This run uses the IHP SG13G2 PDK with a modified .lib file. The gates' delay, capacitance and power values were changed, so the results differ from those of the original IHP SG13G2. The other PDK files (.lef, .gds, wire RC) are unchanged.

## src/rtl/amstrad_pkg.sv

```systemverilog
// Shared types for the Amstrad memory arbiter: FSM state encoding,
// requester identities and the byte-lane helper used on CPU reads.
package amstrad_pkg;

  typedef enum logic [1:0] {
    ST_IDLE = 2'd0,
    ST_VID  = 2'd1,
    ST_CPU  = 2'd2,
    ST_DMA  = 2'd3
  } arb_state_e;

  typedef enum logic [1:0] {
    RQ_VID = 2'd0,
    RQ_CPU = 2'd1,
    RQ_DMA = 2'd2
  } requester_e;

  // Memory returns 16-bit words; odd byte addresses live in the high lane.
  function automatic logic [7:0] pick_byte(input logic odd, input logic [15:0] word);
    return odd ? word[15:8] : word[7:0];
  endfunction

endpackage

```

## src/rtl/amstrad_mem_arbiter.sv

```systemverilog
// Single-port memory arbiter shared by video fetch, CPU and a DMA loader.
// Memory handshake: mem_req is a level that stays high, with mem_addr,
// mem_we and mem_din frozen, from the cycle a command issues until the
// cycle mem_ack pulses; exactly one command is outstanding at a time and
// every command returns through IDLE. mem_ack seen in IDLE is ignored.
module amstrad_mem_arbiter
  import amstrad_pkg::*;
#(
  parameter logic [6:0] VID_PAGE = 7'h00,
  parameter bit         DMA_EN   = 1'b1
) (
  input  logic        clk,
  input  logic        reset,
  input  logic        ce_4p,
  input  logic [1:0]  phase,
  input  logic [14:0] vid_addr,
  output logic [15:0] vid_dout,
  output logic        vid_valid,
  input  logic        cpu_rd,
  input  logic        cpu_wr,
  input  logic [22:0] cpu_addr,
  input  logic [7:0]  cpu_din,
  output logic [7:0]  cpu_dout,
  output logic        cpu_ready,
  input  logic        dma_req,
  input  logic [22:0] dma_addr,
  input  logic [7:0]  dma_din,
  output logic        dma_ack,
  output logic        mem_req,
  output logic        mem_we,
  output logic [22:0] mem_addr,
  output logic [7:0]  mem_din,
  input  logic [15:0] mem_dout,
  input  logic        mem_ack,
  output logic [1:0]  dbg_state
);

  arb_state_e  state_q;
  logic        mem_req_q, mem_we_q;
  logic [22:0] mem_addr_q;
  logic [7:0]  mem_din_q;
  logic [15:0] vid_dout_q;
  logic        vid_valid_q;
  logic [7:0]  cpu_dout_q;
  logic        cpu_done_q;
  logic        dma_ack_q;
  logic        vid_pend_q;
  logic [14:0] vid_addr_q;

  logic        tick;
  logic        cpu_act;
  logic        vid_want, cpu_want, dma_want;
  logic [14:0] vid_addr_d;
  logic        grant_valid;
  requester_e  grant;

  // A phase-0 tick counts as a video request in the same cycle, so a tick
  // arriving together with a CPU strobe still wins arbitration.
  // dma_ack_q masks dma_req while the requester reacts to the ack, so the
  // byte just written is never issued twice.
  always_comb begin
    tick       = ce_4p & (phase == 2'd0);
    cpu_act    = cpu_rd | cpu_wr;
    vid_want   = vid_pend_q | tick;
    vid_addr_d = tick ? vid_addr : vid_addr_q;
    cpu_want   = cpu_act & ~cpu_done_q;
    dma_want   = DMA_EN & dma_req & ~dma_ack_q;
  end

  // Fixed priority: video, then CPU, then DMA.
  always_comb begin
    grant_valid = 1'b0;
    grant       = RQ_VID;
    if (vid_want) begin
      grant_valid = 1'b1;
      grant       = RQ_VID;
    end else if (cpu_want) begin
      grant_valid = 1'b1;
      grant       = RQ_CPU;
    end else if (dma_want) begin
      grant_valid = 1'b1;
      grant       = RQ_DMA;
    end
  end

  // Arbiter FSM: issues one command from IDLE, waits for mem_ack, returns.
  // vid_pend_q means "video waiting to issue"; an in-flight fetch is
  // represented by ST_VID, so a tick during ST_VID queues the next fetch.
  always_ff @(posedge clk) begin
    if (reset) begin
      state_q     <= ST_IDLE;
      mem_req_q   <= 1'b0;
      mem_we_q    <= 1'b0;
      mem_addr_q  <= '0;
      mem_din_q   <= '0;
      vid_dout_q  <= '0;
      vid_valid_q <= 1'b0;
      cpu_dout_q  <= 8'hFF;
      cpu_done_q  <= 1'b0;
      dma_ack_q   <= 1'b0;
      vid_pend_q  <= 1'b0;
      vid_addr_q  <= '0;
    end else begin
      vid_valid_q <= 1'b0;
      dma_ack_q   <= 1'b0;

      if (state_q == ST_IDLE && grant_valid && grant == RQ_VID) begin
        vid_pend_q <= 1'b0;
      end else if (tick) begin
        vid_pend_q <= 1'b1;
        vid_addr_q <= vid_addr;
      end

      if (state_q == ST_CPU && mem_ack) begin
        cpu_done_q <= 1'b1;
      end else if (!cpu_act) begin
        cpu_done_q <= 1'b0;
      end

      case (state_q)
        ST_IDLE: begin
          if (grant_valid) begin
            mem_req_q <= 1'b1;
            case (grant)
              RQ_VID: begin
                state_q    <= ST_VID;
                mem_we_q   <= 1'b0;
                mem_addr_q <= {VID_PAGE, vid_addr_d, 1'b0};
                mem_din_q  <= 8'h00;
              end
              RQ_CPU: begin
                state_q    <= ST_CPU;
                mem_we_q   <= cpu_wr;
                mem_addr_q <= cpu_addr;
                mem_din_q  <= cpu_wr ? cpu_din : 8'h00;
              end
              default: begin
                state_q    <= ST_DMA;
                mem_we_q   <= 1'b1;
                mem_addr_q <= dma_addr;
                mem_din_q  <= dma_din;
              end
            endcase
          end
        end
        ST_VID: begin
          if (mem_ack) begin
            vid_dout_q  <= mem_dout;
            vid_valid_q <= 1'b1;
            mem_req_q   <= 1'b0;
            state_q     <= ST_IDLE;
          end
        end
        ST_CPU: begin
          if (mem_ack) begin
            if (!mem_we_q) cpu_dout_q <= pick_byte(mem_addr_q[0], mem_dout);
            mem_req_q <= 1'b0;
            state_q   <= ST_IDLE;
          end
        end
        default: begin
          if (mem_ack) begin
            dma_ack_q <= 1'b1;
            mem_req_q <= 1'b0;
            state_q   <= ST_IDLE;
          end
        end
      endcase
    end
  end

  assign mem_req   = mem_req_q;
  assign mem_we    = mem_we_q;
  assign mem_addr  = mem_addr_q;
  assign mem_din   = mem_din_q;
  assign vid_dout  = vid_dout_q;
  assign vid_valid = vid_valid_q;
  assign cpu_dout  = cpu_dout_q;
  assign cpu_ready = ~cpu_act | cpu_done_q;
  assign dma_ack   = dma_ack_q;
  assign dbg_state = state_q;

endmodule

```

## config.mk

```make
export PLATFORM = ihp-sg13g2
export DESIGN_NAME = amstrad_mem_arbiter
export DESIGN_NICKNAME = d
export VERILOG_FILES = /design/src/rtl/amstrad_pkg.sv /design/src/rtl/amstrad_mem_arbiter.sv
export SDC_FILE = /design/constraint.sdc
export NUM_CORES = 1
export LEC_CHECK = 0
export BUFFER_PORTS_ARGS = -buffer_cell sg13g2_buf_2
export CORE_AREA = 18 18 163 166
export CTS_BUF_LIST = sg13g2_buf_4 sg13g2_buf_8
export DETAILED_ROUTE_END_ITERATION = 6
export DIE_AREA = 0 0 181 184
export HOLD_SLACK_MARGIN = 0.03
export LIB_FILES = /design/modified/sg13g2_stdcell_typ_1p20V_25C.lib
export SLEW_MARGIN = 40
export SYNTH_ARGS = -nofsm -noshare
export SYNTH_HDL_FRONTEND = slang
export SYNTH_SLANG_ARGS = --single-unit
```

## constraint.sdc

```tcl
create_clock -name clk -period 2.25 [get_ports clk]
set_input_delay 0.3375 -clock clk [delete_from_list [all_inputs] [get_ports clk]]
set_output_delay 0.3375 -clock clk [all_outputs]
set_load 0.05 [all_outputs]
```

## ihp-sg13g2_excerpts/config.mk

```make
# Excerpt of ihp-sg13g2/config.mk
# The design's config.mk overrides what is set with ?=.
export DONT_USE_CELLS += \
sg13g2_lgcp_1 \
sg13g2_sighold \
sg13g2_slgcp_1 \
sg13g2_dfrbp_2
export IO_PLACER_V ?= Metal2
export IO_PLACER_H ?= Metal3
export MIN_ROUTING_LAYER    ?= Metal2
export MAX_ROUTING_LAYER    ?= Metal5
```

## ihp-sg13g2_excerpts/tech.lef

```lef
# Excerpt of ihp-sg13g2/lef/sg13g2_tech.lef
LAYER Metal2
  TYPE ROUTING ;
  DIRECTION VERTICAL ;
  PITCH 0.48 ;
  WIDTH 0.20 ;
END Metal2
LAYER Metal3
  TYPE ROUTING ;
  DIRECTION HORIZONTAL ;
  PITCH 0.42 ;
  WIDTH 0.20 ;
END Metal3
LAYER Metal4
  TYPE ROUTING ;
  DIRECTION VERTICAL ;
  PITCH 0.48 ;
  WIDTH 0.20 ;
END Metal4
LAYER Metal5
  TYPE ROUTING ;
  DIRECTION HORIZONTAL ;
  PITCH 0.42 ;
  WIDTH 0.20 ;
END Metal5
# Excerpt of ihp-sg13g2/lef/sg13g2_stdcell.lef
SITE CoreSite
  CLASS CORE ;
  SIZE 0.48 BY 3.78 ;
END CoreSite
```

## ihp-sg13g2_excerpts/setRC.tcl

```tcl
# Excerpt of ihp-sg13g2/setRC.tcl
# kohm/um and pF/um, for estimates until the routed wires are extracted.
set_layer_rc -layer Metal2 -resistance 2.53519E-03 -capacitance 1.69121E-04
set_layer_rc -layer Metal3 -resistance 1.54329E-03 -capacitance 1.82832E-04
set_layer_rc -layer Metal4 -resistance 6.31424E-04 -capacitance 1.66454E-04
set_layer_rc -layer Metal5 -resistance 6.84051E-04 -capacitance 8.57431E-05
set_wire_rc -signal -resistance 2.07259E-03 -capacitance 1.73072E-04
set_wire_rc -clock -resistance 2.48603E-03 -capacitance 1.44812E-04
```

## ihp-sg13g2_excerpts/modified/cells.lib

```liberty
/* modified .lib: these are not the original PDK's values */
/* Excerpt of the modified library that the flow read. Cells: for some kinds of gate, the type with
   the most total area after synthesis (run 1). Some cells of the worst setup path after layout (run
   1) are included. Some of that path's arcs have their delay table, with only the index points near
   the path's slews and loads. Where several tables fit an arc's edges, the slowest sets its delay;
   tables that set no delay on this path are left out. The other tables are samples, cut to their
   first index points. Other cells, attributes and tables are omitted. */
/* /design/modified/sg13g2_stdcell_typ_1p20V_25C.lib (modified) */
library (sg13g2_stdcell_typ_1p20V_25C) {
  delay_model : table_lookup;
  capacitive_load_unit (1,pf);
  leakage_power_unit : "1pW";
  time_unit : "1ns";
  voltage_unit : "1V";
  nom_voltage : 1.2;
  power_lut_template (POWER_7x7ds1) {
    variable_1 : input_transition_time;
    variable_2 : total_output_net_capacitance;
  }
  lu_table_template (TIMING_DELAY_7x7ds1) {
    variable_1 : input_net_transition;
    variable_2 : total_output_net_capacitance;
  }
  power_lut_template (passive_POWER_7x1ds1) {
    variable_1 : input_transition_time;
  }
  cell (sg13g2_a21oi_1) {
    area : 9.072;
    cell_leakage_power : 136.228;
    pin (Y) {
      direction : "output";
      function : "!((A1*A2)+B1)";
      timing () {
        related_pin : "B1";
        timing_sense : negative_unate;
        timing_type : combinational;
        when : "(A1 * !A2)";
        cell_rise (TIMING_DELAY_7x7ds1) {
          index_1 ("0.174, 0.3294");
          index_2 ("0.001, 0.0234");
          values ( \
            "0.134736, 0.377486", \
            "0.168975, 0.469303" \
          );
        }
      }
      internal_power () {
        related_pin : "B1";
        rise_power (POWER_7x7ds1) {
          index_1 ("0.0186, 0.0966");
          index_2 ("0.001, 0.0234, 0.039");
          values ( \
            "0.00293236, 0.00351742, 0.00346345", \
            "0.00285463, 0.00319201, 0.00325482" \
          );
        }
      }
    }
    pin (A1) {
      direction : "input";
      capacitance : 0.00274267;
    }
    pin (A2) {
      direction : "input";
      capacitance : 0.00277504;
    }
    pin (B1) {
      direction : "input";
      capacitance : 0.00261924;
    }
  }
  cell (sg13g2_and3_2) {
    area : 12.7008;
    cell_leakage_power : 295.977;
    pin (X) {
      direction : "output";
      function : "(A*B*C)";
      timing () {
        related_pin : "A";
        timing_sense : positive_unate;
        timing_type : combinational;
        cell_rise (TIMING_DELAY_7x7ds1) {
          index_1 ("0.0186, 0.0966");
          index_2 ("0.001, 0.0468, 0.078");
          values ( \
            "0.188259, 0.337074, 0.413972", \
            "0.246432, 0.396367, 0.472708" \
          );
        }
      }
    }
    pin (A) {
      direction : "input";
      capacitance : 0.00222238;
    }
    pin (B) {
      direction : "input";
      capacitance : 0.00219585;
    }
    pin (C) {
      direction : "input";
      capacitance : 0.00219922;
    }
  }
  cell (sg13g2_buf_1) {
    area : 7.2576;
    cell_leakage_power : 129.071;
    pin (X) {
      direction : "output";
      function : "A";
      timing () {
        related_pin : "A";
        timing_sense : positive_unate;
        timing_type : combinational;
        cell_rise (TIMING_DELAY_7x7ds1) {
          index_1 ("0.0186, 0.0966, 0.174, 0.3294");
          index_2 ("0.001, 0.0234, 0.039");
          values ( \
            "0.053677, 0.12454, 0.171602", \
            "0.0896122, 0.161166, 0.208305", \
            "0.112091, 0.184441, 0.23149", \
            "0.143541, 0.21892, 0.265881" \
          );
        }
      }
    }
    pin (A) {
      direction : "input";
      capacitance : 0.00217285;
    }
  }
  cell (sg13g2_dfrbpq_1) {
    area : 48.9888;
    cell_leakage_power : 1026.14;
    pin (Q) {
      direction : "output";
      function : "IQ";
      timing () {
        related_pin : "CLK";
        timing_sense : non_unate;
        timing_type : rising_edge;
        cell_fall (TIMING_DELAY_7x7ds1) {
          index_1 ("0.0186, 0.0966, 0.174");
          index_2 ("0.0234, 0.039, 0.0648");
          values ( \
            "0.324133, 0.377783, 0.466331", \
            "0.382622, 0.436485, 0.524987", \
            "0.421766, 0.475569, 0.564043" \
          );
        }
      }
    }
    pin (CLK) {
      direction : "input";
      capacitance : 0.00193878;
      internal_power () {
        rise_power (passive_POWER_7x1ds1) {
          index_1 ("0.0186, 0.0966, 0.174");
          values ( \
            "0.00927931, 0.00895482, 0.008977" \
          );
        }
      }
    }
    pin (D) {
      direction : "input";
      capacitance : 0.000993734;
    }
    pin (RESET_B) {
      direction : "input";
      capacitance : 0.00356066;
    }
    ff (IQ,IQN) {
      clear : "RESET_B'";
      clocked_on : "CLK";
      next_state : "D";
    }
  }
  cell (sg13g2_inv_1) {
    area : 5.4432;
    cell_leakage_power : 154.358;
    pin (Y) {
      direction : "output";
      function : "!(A)";
      timing () {
        related_pin : "A";
        timing_sense : negative_unate;
        timing_type : combinational;
        cell_rise (TIMING_DELAY_7x7ds1) {
          index_1 ("0.0186, 0.0966");
          index_2 ("0.001, 0.0234");
          values ( \
            "0.024472, 0.101027", \
            "0.0474017, 0.151581" \
          );
        }
      }
    }
    pin (A) {
      direction : "input";
      capacitance : 0.00192119;
    }
  }
  cell (sg13g2_mux2_1) {
    area : 18.144;
    cell_leakage_power : 364.582;
    pin (X) {
      direction : "output";
      function : "(!S*A0)+(S*A1)";
      timing () {
        related_pin : "A0";
        timing_sense : positive_unate;
        timing_type : combinational;
        cell_rise (TIMING_DELAY_7x7ds1) {
          index_1 ("0.0186, 0.0966, 0.174");
          index_2 ("0.001, 0.0234");
          values ( \
            "0.118977, 0.225328", \
            "0.172459, 0.279311", \
            "0.208853, 0.31705" \
          );
        }
      }
    }
    pin (A0) {
      direction : "input";
      capacitance : 0.00194638;
    }
    pin (A1) {
      direction : "input";
      capacitance : 0.00201923;
    }
    pin (S) {
      direction : "input";
      capacitance : 0.00353522;
    }
  }
  cell (sg13g2_nand2_1) {
    area : 7.2576;
    cell_leakage_power : 111.306;
    pin (Y) {
      direction : "output";
      function : "!(A*B)";
      internal_power () {
        related_pin : "B";
        rise_power (POWER_7x7ds1) {
          index_1 ("0.0186, 0.0966, 0.174");
          index_2 ("0.001, 0.0234, 0.039");
          values ( \
            "0.00270459, 0.00290915, 0.00287493", \
            "0.00249308, 0.00272041, 0.00272762", \
            "0.00265438, 0.00263491, 0.00268636" \
          );
        }
      }
    }
    pin (A) {
      direction : "input";
      capacitance : 0.00199129;
    }
    pin (B) {
      direction : "input";
      capacitance : 0.0020549;
    }
  }
  cell (sg13g2_nand3b_1) {
    area : 12.7008;
    pin (Y) {
      direction : "output";
      function : "!(!A_N*B*C)";
      timing () {
        related_pin : "C";
        timing_sense : negative_unate;
        timing_type : combinational;
        cell_fall (TIMING_DELAY_7x7ds1) {
          index_1 ("0.0186, 0.0966, 0.174");
          index_2 ("0.001, 0.0234");
          values ( \
            "0.074691, 0.243426", \
            "0.105675, 0.281419", \
            "0.126393, 0.313755" \
          );
        }
      }
    }
    pin (A_N) {
      direction : "input";
      capacitance : 0.00153357;
    }
    pin (B) {
      direction : "input";
      capacitance : 0.00205143;
    }
    pin (C) {
      direction : "input";
      capacitance : 0.00206299;
    }
  }
  cell (sg13g2_nor2_1) {
    area : 7.2576;
    cell_leakage_power : 141.799;
    pin (Y) {
      direction : "output";
      function : "!(A+B)";
      timing () {
        related_pin : "A";
        timing_sense : negative_unate;
        timing_type : combinational;
        cell_rise (TIMING_DELAY_7x7ds1) {
          index_1 ("0.0186, 0.0966, 0.174");
          index_2 ("0.001, 0.0234");
          values ( \
            "0.0813789, 0.335459", \
            "0.127285, 0.395838", \
            "0.152228, 0.44852" \
          );
        }
      }
    }
    pin (A) {
      direction : "input";
      capacitance : 0.00294946;
    }
    pin (B) {
      direction : "input";
      capacitance : 0.00283149;
    }
  }
  cell (sg13g2_o21ai_1) {
    area : 9.072;
    cell_leakage_power : 233.018;
    pin (Y) {
      direction : "output";
      function : "!((A1+A2)*B1)";
      timing () {
        related_pin : "A1";
        timing_sense : negative_unate;
        timing_type : combinational;
        cell_rise (TIMING_DELAY_7x7ds1) {
          index_1 ("0.0186, 0.0966");
          index_2 ("0.001, 0.0234");
          values ( \
            "0.0741941, 0.248226", \
            "0.105837, 0.284196" \
          );
        }
      }
    }
    pin (A1) {
      direction : "input";
      capacitance : 0.00236009;
    }
    pin (A2) {
      direction : "input";
      capacitance : 0.00233842;
    }
    pin (B1) {
      direction : "input";
      capacitance : 0.00224674;
    }
  }
  cell (sg13g2_or3_1) {
    area : 12.7008;
    cell_leakage_power : 279.204;
    pin (X) {
      direction : "output";
      function : "(A+B+C)";
      timing () {
        related_pin : "A";
        timing_sense : positive_unate;
        timing_type : combinational;
        cell_rise (TIMING_DELAY_7x7ds1) {
          index_1 ("0.0186, 0.0966");
          index_2 ("0.001, 0.0234");
          values ( \
            "0.125239, 0.256462", \
            "0.204557, 0.336545" \
          );
        }
      }
    }
    pin (A) {
      direction : "input";
      capacitance : 0.00171219;
    }
    pin (B) {
      direction : "input";
      capacitance : 0.00166824;
    }
    pin (C) {
      direction : "input";
      capacitance : 0.00158603;
    }
  }
  cell (sg13g2_tiehi) {
    area : 7.2576;
    cell_leakage_power : 67.3567;
    pin (L_HI) {
      direction : "output";
      function : "1";
    }
  }
}
```

(results with the modified .lib)
# The excerpt's cells in the synthesized netlist (run 1)
synth_cell_usage:
  columns: ["cell_type", "n", "total_area_um2"]
  rows:
  - ["dfrbpq_1", 78, 3821.1]
  - ["a21oi_1", 82, 743.9]
  - ["nand2_1", 100, 725.8]
  - ["o21ai_1", 55, 499.0]
  - ["nand3b_1", 32, 406.4]
  - ["buf_1", 41, 297.6]
  - ["and3_2", 15, 190.5]
  - ["or3_1", 15, 190.5]
  - ["mux2_1", 8, 145.2]
  - ["nor2_1", 20, 145.2]
  - ["inv_1", 18, 98.0]
  - ["tiehi", 1, 7.3]
  - ["types not in the excerpt (14)", 95, 976.1]
  - ["all cells", 560, 8246.4]

# Worst setup path after layout (run 1), arc by arc
# Extracted parasitics: loads include the wires, and delays are computed at the effective capacitance, not at the whole load.
layout_path_start:
  path_type: "register -> register"
  launch_clk_at_ns: 0.2387
layout_path_arcs:
  columns: ["cell_type", "pins", "edges", "wire_delay_in_ns", "input_slew_ns", "fanout", "load_cap_pF", "cell_delay_ns"]
  rows:
  - ["dfrbpq_1", "CLK -> Q", "rise -> fall", 0.0000, 0.0301, 7, 0.0385, 0.3837]
  - ["a21oi_1", "B1 -> Y", "fall -> rise", 0.0013, 0.1908, 3, 0.0143, 0.2861]
  - ["buf_1", "A -> X", "rise -> rise", 0.0002, 0.2471, 7, 0.0315, 0.2247]
  - ["buf_1", "A -> X", "rise -> rise", 0.0003, 0.1457, 6, 0.0237, 0.1767]
  - ["buf_1", "A -> X", "rise -> rise", 0.0001, 0.1117, 7, 0.0297, 0.1845]
  - ["buf_1", "A -> X", "rise -> rise", 0.0004, 0.1372, 8, 0.0256, 0.1797]
  - ["nand3b_1", "C -> Y", "rise -> fall", 0.0004, 0.1198, 1, 0.0044, 0.1395]
  - ["a21oi_1", "A1 -> Y", "fall -> rise", 0.0000, 0.0900, 1, 0.0018, 0.1157]
layout_path_end:
  t_arrival_ns: 1.9320
  required_time_ns: 2.2842
  slack_ns: 0.3522

(results with the modified .lib)
==> flow_summary.ini, run 1 <==
[status]
status = finished, violations left
failed_checks = fanout limit

[sta]
period_share_pct = 84.35
worst_pin_slew_ns = 0.4111
rsz0062_at_grt = no
finalSetupViolCount = 0
fmax_mhz = 526.9
clock-skew-final_ns = 0.007673
relSlewSlack_pct = 83.61
slew_viol_final = 0
min_period_ns = 1.898
setup_tns_ns = 0
drv_fanout = 1
finalHoldViolCount = 0

[global_routing]
grt_remaining_overflow = 0
first_global_vias = 4859
grt_start_max_net_pins = 17
grt_pass1_wl_um = 32180
grtUsageTotal_pct = 8.505
antenna_found_initial = 0

[drt]
routedWlPerCell_um = 24.84
dr_wl_metal4_um = 373
dr.pass1.iters = 4
via_count = 4589
metal3_length_um = 9450
viasPerCell = 5.476
wl_metal2_um = 10990
first_iter_violations = 270
ant_nets = 0
drc = 0
wirelength_um = 20810

[setup_path]
path_max_fanout = 8
required_ns = 2.28
reg2reg_from = vid_pend_q$_SDFFE_PP0P_
rrSetupSlack_ns = 0.35
startpoint_type = register
worst_ep_arrival_time_ns = 1.93
rr_worst_depth = 7
max_stage_delay_ns = 0.38
critPathKind = register to register
path_common_cell = buf_1
cp-startpoint = vid_pend_q$_SDFFE_PP0P_
cp-end-kind = register
critPathSlowestCell = dfrbpq_1
cp_cell_sequence = a21oi_1, buf_1, buf_1, buf_1, buf_1, nand3b_1, a21oi_1
reg2reg_to = mem_we$_SDFFE_PP0P_

[min_path]
hp-class = input port to register
min_from = reset
min_path_cells = 2
holdPathEnd = mem_din[7]$_SDFFE_PP0P_

[clocking]
cts_tree = built
cts_buffers = 17
cts.sinks = 78
clockBufferDepth = 2
cts_setup_buffers = 0
clock_latency_ns = 0.24
cts_root_buf = buf_8
clk_pin_slew_worst_paths_ns = 0.03
cts_resized = 0
postCtsHoldBufs = 0
htreeDepth = 4

[floorplanning]
ioPinCount = 164
die_w_um = 181
tap_cells = 0
initial_core_util_pct = 39.74
rows = 38
design.die.area_um2 = 33300
coreArea_um2 = 20750
die_height_um = 184

[layout]
area_delta_synth_final_pct = 31.02
final_net_count = 940
drive_gt1_share_pct = 24.22
antenna_cells = 0
finalInstanceArea_um2 = 10800

[yosys]
yosys_most_used_dff = dfrbpq_1
synthCells = 560
ys_ff_latch = 78
ys_seq_area_share_pct = 46.34
synth-warning-count = 1
syn_area_um2 = 8246
ys_types = 26
syn_avg_cell_area_um2 = 14.73

[job]
drv_cap = 0

[placement]
placed_area_um2 = 10390
portBuffers = 163
gp_congestion = 0.5635
post-dp-hpwl_um = 17520

[pwr]
leakage_nw = 824.0
ir_drop_mv = 6.025
p_per_area_nw_per_um2 = 324.8
cells in the mapped netlist, types with 11 or more instances:
cell type / instances / share of area [%]
a21oi_1: 82 / 9.0
a221oi_1: 15 / 2.6
and2_1: 11 / 1.2
and3_2: 15 / 2.3
buf_1: 41 / 3.6
dfrbpq_1: 78 / 46
inv_1: 18 / 1.2
nand2_1: 100 / 8.8
nand2b_1: 18 / 2.0
nand3_1: 25 / 2.8
nand3b_1: 32 / 4.9
nor2_1: 20 / 1.8
o21ai_1: 55 / 6.1
or3_1: 15 / 2.3
metrics by stage:
| step | std cells | setup WS, ns | hold WS [ns] | total power (W) | util (%) |
|---|---|---|---|---|---|
| after floorplan | 637 | 0.5239 | 0.4216 | 0.002187 | - |
| after global routing | 838 | 0.1451 | 0.3062 | 0.003666 | 52.06 |
| final | 838 | 0.3522 | 0.3239 | 0.003509 | 52.06 |
| after global placement | 819 | 0.2256 | 0.4149 | 0.002451 | 50.08 |
| after detailed placement | 819 | 0.2259 | 0.4225 | 0.002461 | 50.08 |
| after CTS | 838 | 0.3645 | 0.3150 | 0.003536 | 52.06 |
layout by cell type, fill, tap and decap left out, types with 3 or more instances in the layout:
cell type and n:
a221oi_1 15, buf_8 17, o21ai_1 55, nand2_1 100, tiehi 78, and3_2 15
inv_1 20, nand2b_1 18, and2_1 11, or3_1 15, dfrbpq_1 78, nand3b_1 32
buf_1 70, a21oi_2 3, nand3_1 25, nor2_1 20, a21oi_1 82, buf_2 165
mux2_1 8
cells by family (layout without fill, tap and decap cells):
family          Yosys count  count (layout)  share of synthesized area, %
simple gates            242             242                         26.73
compound gates          158             158                         18.66
flops                    78              78                         46.34
buf+inv                  73             274                         6.425
mux                       8               8                         1.760
other cells               1              78                       0.08801
critical path, delay by kind of cell, from the launching register on:
family,cells,cell delay (ns)
flip-flops,1,0.38
buffers and inverters,4,0.76
AO/OA/AOI/OAI,2,0.41
AND/OR/NAND/NOR,1,0.14
report_power, final:
group          internal [W]  switching [W]
Sequential          0.00168      0.0000367
Clock              0.000733       0.000329
Combinational      0.000318       0.000414
Total               0.00273       0.000780
routing by layer:
| layer | part of all wire, % | GRT usage [%] |
|---|---|---|
| Metal2 | 53 | 21.17 |
| Metal3 | 45 | 13.71 |
| Metal4 | 1.8 | 0.06838 |
| Metal5 | 0 | 0 |
area by class of cell:
cell class	count	area [µm²]
clock buffers	17	401.0
clock inverters	2	10.89
fillers	1250	9948
inverters	20	112.5
multi-input cells	408	3888
flip-flops and latches	78	3821
tie cells	78	566.1
repair buffers	235	2005
state kept, by name (all words and copies together), names as in the netlist:
register,count
dma_ack,1
mem_addr,23
vid_addr_q,15
vid_dout,16
mem_req,1
mem_din,8
vid_valid,1
cpu_dout,8
mem_we,1
vid_pend_q,1
cpu_done_q,1
dbg_state,2
worst max-delay path by stage:
stage                                       endpoint  slack, ns  depth (start not counted)
final                            mem_we$_SDFFE_PP0P_       0.35                          7
after global routing         mem_din[3]$_SDFFE_PP0P_       0.15                          8
after CTS                        mem_we$_SDFFE_PP0P_       0.36                          7
after detailed placement  vid_addr_q[6]$_SDFFE_PP0N_       0.23                          9
after global placement     mem_addr[19]$_SDFFE_PP0P_       0.23                          8
after floorplan            mem_addr[18]$_SDFFE_PP0P_       0.52                          8
(Power assumes the default switching activity.)
==> run 2: changes to the inputs <==
--- a/config.mk
+++ b/config.mk
@@ -5,11 +5,12 @@
 export SDC_FILE = /design/constraint.sdc
 export NUM_CORES = 1
 export LEC_CHECK = 0
+export ABC_AREA = 1
 export BUFFER_PORTS_ARGS = -buffer_cell sg13g2_buf_2
-export CORE_AREA = 18 18 163 166
+export CORE_AREA = 18 18 167 170
 export CTS_BUF_LIST = sg13g2_buf_4 sg13g2_buf_8
 export DETAILED_ROUTE_END_ITERATION = 6
-export DIE_AREA = 0 0 181 184
+export DIE_AREA = 0 0 185 188
 export HOLD_SLACK_MARGIN = 0.03
 export LIB_FILES = /design/modified/sg13g2_stdcell_typ_1p20V_25C.lib
 export SLEW_MARGIN = 40
==> constraint.sdc (replaced) <==
create_clock -name clk -period 1.8 [get_ports clk]
set_input_delay 0.27 -clock clk [delete_from_list [all_inputs] [get_ports clk]]
set_output_delay 0.27 -clock clk [all_outputs]
set_load 0.05 [all_outputs]
(results with the modified .lib)
==> flow_summary.ini, run 2 <==
[sta]
min_period_ns = 1.525
finalSetupViolCount = 0
drv_fanout = 1
fmax_mhz = 655.6
rsz0062_at_grt = no
clock-skew-final_ns = 0.003499
setup_tns_ns = 0
period_share_pct = 84.74
finalHoldViolCount = 0
slew_viol_final = 0
worst_pin_slew_ns = 0.1998
relSlewSlack_pct = 92.03

[layout]
largest_reg_flops = 23
layout_commonest_cell = buf_2
final_cell_mix = buf_2, inv_1, nand2_1, nand3_1, o21ai_1
area_delta_synth_final_pct = 28.45
fillers = 1420
drive_gt1_share_pct = 20.55
antenna_cells = 0
final_net_count = 1075

[clocking]
cts_buffers = 17
cts_resized = 0
cts_tree = built
cts.sinks = 78
clock_latency_ns = 0.24
cts_root_buf = buf_8
htreeDepth = 4
clockBufferDepth = 2
clk_pin_slew_worst_paths_ns = 0.03
postCtsHoldBufs = 0

[pwr]
power_frac_seq_pct = 45.4
swShare_pct = 24.95
ir_drop_mv = 8.632
switching_power_w = 0.001253
p_total_w = 0.005024
combPwrFrac_pct = 28.6
leakage_nw = 876.6
p_per_area_nw_per_um2 = 450.6
clockPowerShare_pct = 26.0
p_int_w = 0.003770

[yosys]
syn_area_um2 = 8680
ys_ff_latch = 78
synth_comb_area_leader = simple AND/OR/NAND/NOR gates
synthSimpleGateAreaFrac_pct = 29.91
synth_compound_area_share_pct = 9.574
synth-warning-count = 1
ys_seq_area_share_pct = 44.02
ys_types = 16
syn_avg_cell_area_um2 = 12.58
yosys.area.top_type_share_pct = 44.02
synth_xor_area_share_pct = 0
yosysTopAreaCell = dfrbpq_1
synthTopCellsByCount = inv_1, nand2_1, nand3_1, o21ai_1, dfrbpq_1
synthMuxAreaShare_pct = 0
yosys-top-cells-area = dfrbpq_1, nand2_1, nand3_1
synthCells = 690
yosysMostFrequentCell = inv_1
yosys_most_used_dff = dfrbpq_1

[min_path]
holdPathEnd = dbg_state[1]$_SDFFE_PP0P_
hp-class = input port to register
min_path_cells = 2
min_from = mem_ack

[placement]
post-dp-hpwl_um = 17470
gp_congestion = 0.5562
portBuffers = 163

[floorplanning]
die_height_um = 188
die_w_um = 185
rows = 39
initial_core_util_pct = 39.70
design.die.area_um2 = 34780
coreArea_um2 = 21870
tap_cells = 0
ioPinCount = 164

[drt]
first_iter_violations = 213
dr.pass1.iters = 4
viasPerCell = 4.831
ant_nets = 0
routedWlPerCell_um = 21.39
metal3_length_um = 9374
via_count = 4701
wl_metal2_um = 11280
dr_wl_metal4_um = 149
drc = 0
wirelength_um = 20810

[global_routing]
grt_remaining_overflow = 0
grt_pass1_wl_um = 31700
first_global_vias = 4879
grtUsageTotal_pct = 8.050
grt_start_max_net_pins = 17
antenna_found_initial = 0

[setup_path]
rrSetupSlack_ns = 0.27
cp-end-kind = register
rr_worst_depth = 10
worst_ep_arrival_time_ns = 1.59
critPathKind = register to register
required_ns = 1.86
path_max_fanout = 8
reg2reg_from = dbg_state[0]$_SDFFE_PP0P_
reg2reg_to = mem_addr[9]$_SDFFE_PP0P_
startpoint_type = register

[job]
drv_cap = 0

[status]
failed_checks = fanout limit
status = finished, violations left
[run 2: changes by cell type after synthesis, moves of 24 or more]
cell and change:
o21ai_1 +24, nand2b_1 +24, a21oi_1 -82, nand2_1 +51, inv_1 +139, nand3_1 +90, nand3b_1 -32
[run 2: routing by layer]
metal	track usage, %	vias up	share of wire (%)
Metal5	0	-	0.019
Metal4	0	4	0.72
Metal3	12.99	37	45
Metal2	19.85	2003	54
Metal1	-	2657	-
[run 2: critical path, cell delays in order (launching register included)]
cell	delay, ns
dfrbpq_1	0.28
inv_1	0.08
nand2_1	0.12
inv_2	0.09
nand2_2	0.16
nand2_2	0.11
buf_2	0.12
buf_1	0.14
nand2_1	0.10
o21ai_1	0.11
inv_1	0.05
[run 2: power groups by stage]
| stage | clock (W) | sequential, W | combinational, W |
|---|---|---|---|
| 3_5_place_dp | 0 | 0.00230 | 0.00143 |
| 3_3_place_gp | 0 | 0.00230 | 0.00142 |
| 5_1_grt | 0.00141 | 0.00230 | 0.00158 |
| 4_1_cts | 0.00135 | 0.00228 | 0.00143 |
| 2_1_floorplan | 0 | 0.00260 | 0.000723 |
| 6_report | 0.00131 | 0.00228 | 0.00144 |
[run 2: logic make-up (layout without fill, tap and decap cells)]
logic type / after synthesis / in the layout
buffers and inverters: 208 / 414
AO/OA/AOI/OAI: 88 / 88
AND/OR/NAND/NOR: 315 / 315
other: 1 / 78
flip-flops: 78 / 78
[run 2: how the worst max path moves through the flow]
stage | start | end | slack, ns | cells past startpoint
2_1_floorplan | dbg_state[0]$_SDFFE_PP0P_ | mem_we$_SDFFE_PP0P_ | 0.33 | 12
3_3_place_gp | cpu_wr | mem_din[4]$_SDFFE_PP0P_ | 0.21 | 12
3_5_place_dp | cpu_wr | mem_din[4]$_SDFFE_PP0P_ | 0.18 | 12
4_1_cts | dbg_state[0]$_SDFFE_PP0P_ | mem_addr[0]$_SDFFE_PP0P_ | 0.22 | 11
5_1_grt | dbg_state[0]$_SDFFE_PP0P_ | mem_addr[9]$_SDFFE_PP0P_ | 0.06 | 10
6_report | dbg_state[0]$_SDFFE_PP0P_ | mem_addr[9]$_SDFFE_PP0P_ | 0.27 | 10
[run 2: stage by stage]
stage,area (µm²),util [%],hold WS [ns],setup slack (ns),instances
after floorplan,9239,-,0.3764,0.3312,767
after global placement,10710,48.97,0.4684,0.2066,950
after detailed placement,10710,48.97,0.4546,0.1829,950
after CTS,11120,50.85,0.2228,0.2153,969
after global routing,11150,50.99,0.2388,0.06204,973
final,11150,50.99,0.2379,0.2746,973
[run 2: cell type report]
class	count	area (µm²)	area share [%]
sequential	78	3821	34.27
multi-input combinational	403	3427	30.74
timing repair buffer	231	2014	18.06
inverter	164	909.0	8.153
tie	78	566.1	5.077
clock buffer	17	401.0	3.596
clock inverter	2	10.89	0.09764
[run 2: timing repair]
| item | CTS | global route |
|---|---|---|
| endpoints found under the setup margin | 0 | 1 |
| hold endpoints to repair | 0 | 0 |
| setup buffers | 0 | 4 |
==> run 3: changes to the inputs <==
==> constraint.sdc (replaced) <==
create_clock -name clk -period 1.45 [get_ports clk]
set_input_delay 0.2175 -clock clk [delete_from_list [all_inputs] [get_ports clk]]
set_output_delay 0.2175 -clock clk [all_outputs]
set_load 0.05 [all_outputs]
(results with the modified .lib)
==> flow_summary.ini, run 3 (synthesized netlist as in run 2, its figures left out) <==
[sta]
relSlewSlack_pct = 90.57
fmax_mhz = 758.2
min_period_ns = 1.319
drv_fanout = 1
clock-skew-final_ns = 0.01250
rsz0062_at_grt = no
finalHoldViolCount = 0
slew_viol_final = 0
period_share_pct = 90.96
worst_pin_slew_ns = 0.2365
finalSetupViolCount = 0

[drt]
metal3_length_um = 9345
dr_wl_metal4_um = 327
ant_nets = 0
routedWlPerCell_um = 20.33
drc = 0
via_count = 4689
wl_metal2_um = 10630
viasPerCell = 4.694
wirelength_um = 20310
dr.pass1.iters = 4
first_iter_violations = 160

[floorplanning]
design.die.area_um2 = 34780
coreArea_um2 = 21870
die_height_um = 188
tap_cells = 0
rows = 39
die_w_um = 185
initial_core_util_pct = 39.70
ioPinCount = 164

[clocking]
cts_tree = built
clock_latency_ns = 0.25
cts_buffers = 17
htreeDepth = 4
cts_root_buf = buf_8
clk_pin_slew_worst_paths_ns = 0.03
postCtsHoldBufs = 0
clockBufferDepth = 2
cts.sinks = 78

[job]
drv_cap = 0

[setup_path]
rrSetupSlack_ns = 0.13
reg2reg_to = mem_addr[0]$_SDFFE_PP0P_
required_ns = 1.53
path_common_cell = nand2_2
cp-end-kind = register
startpoint_type = register
path_delay_family = simple AND/OR/NAND/NOR gates
cp-startpoint = dbg_state[0]$_SDFFE_PP0P_
cp_cell_sequence = inv_1, nand2_2, inv_2, nand2_2, nand2_2, buf_4, buf_1, nand3_1, nand2_1, inv_1
worst_ep_arrival_time_ns = 1.39
path_max_fanout = 7
rr_worst_depth = 10
max_stage_delay_ns = 0.28
critPathBufInv = 5
critPathSlowestCell = dfrbpq_2
reg2reg_from = dbg_state[0]$_SDFFE_PP0P_
critPathKind = register to register

[placement]
gp_congestion = 0.5722
portBuffers = 163
post-dp-hpwl_um = 17080

[min_path]
min_from = mem_ack
min_path_cells = 2
hp-class = input port to register
holdPathEnd = dbg_state[1]$_SDFFE_PP0P_

[global_routing]
grt_pass1_wl_um = 31100
first_global_vias = 4828
grtUsageTotal_pct = 7.879
grt_start_max_net_pins = 17
grt_remaining_overflow = 0
antenna_found_initial = 0

[status]
failed_checks = fanout limit
status = finished, violations left

[pwr]
leakage_nw = 859.7
p_per_area_nw_per_um2 = 556.9
p_total_w = 0.006389
ir_drop_mv = 19.77

[layout]
final_util_pct = 52.47
drive_gt1_share_pct = 23.02
final_cell_mix = buf_2, inv_1, nand2_1, nand3_1, o21ai_1
largest_reg_flops = 23
fillers = 1405
area_delta_synth_final_pct = 32.17
layout_commonest_cell = buf_2
antenna_cells = 0
final_net_count = 1088
[run 3: cell types whose count changed in the layout (fill, tap and decap cells not counted), sizes merged]
cell / previous run / this run
buf: 248 / 261
inv: 166 / 179
[run 3: worst max-delay path by stage]
stage / endpoint / slack (ns) / depth (start not counted)
after floorplan: mem_we$_SDFFE_PP0P_ / 0.003 / 12
after global placement: mem_addr[1]$_SDFFE_PP0P_ / -0.02 / 13
after detailed placement: mem_addr[11]$_SDFFE_PP0P_ / -0.007 / 13
after CTS: mem_addr[20]$_SDFFE_PP0P_ / 0.07 / 10
after global routing: mem_addr[5]$_SDFFE_PP0P_ / 0.001 / 10
final: mem_addr[0]$_SDFFE_PP0P_ / 0.13 / 10
[run 3: final cells by class]
type	instances	area, µm²	area share, %
Multi-Input combinational cell	403	3431	29.91
Sequential cell	78	3827	33.35
Tie cell	78	566.1	4.934
Timing Repair Buffer	244	2253	19.64
Clock inverter	15	81.65	0.7117
Inverter	164	912.6	7.955
Clock buffer	17	401.0	3.495
[run 3: repair_timing]
action / CTS / global route
gates resized for setup: 0 / 12
endpoints found under the setup margin: 0 / 29
setup buffers: 0 / 1
[run 3: report_power, final]
part / switching (W) / internal (W)
combinational: 0.000976 / 0.000864
clock: 0.000532 / 0.00118
sequential: 0.0000902 / 0.00274
total: 0.00160 / 0.00479
[run 3: per-layer routing]
layer | global-route usage (%) | vias up | share of wire [%]
Metal1 | - | 2686 | -
Metal2 | 18.65 | 1958 | 52
Metal3 | 13.33 | 45 | 46
Metal4 | 0 | 0 | 1.6
Metal5 | 0 | - | 0
[run 3: worst reg2reg max path: stages (launching register included)]
cell,delay [ns]
dfrbpq_2,0.28
inv_1,0.07
nand2_2,0.08
inv_2,0.06
nand2_2,0.08
nand2_2,0.09
buf_4,0.14
buf_1,0.11
nand3_1,0.13
nand2_1,0.07
inv_1,0.03
[run 3: stage by stage]
stage	setup slack, ns	instances	area, µm²	hold slack [ns]	setup TNS, ns
after floorplan	0.003054	767	9241	0.3239	0
after global placement	-0.02098	966	10950	0.4230	-0.08682
after detailed placement	-0.006982	966	10950	0.4408	-0.01463
after CTS	0.07000	998	11430	0.1685	0
after global routing	0.001450	999	11470	0.1780	0
final	0.1311	999	11470	0.1826	0
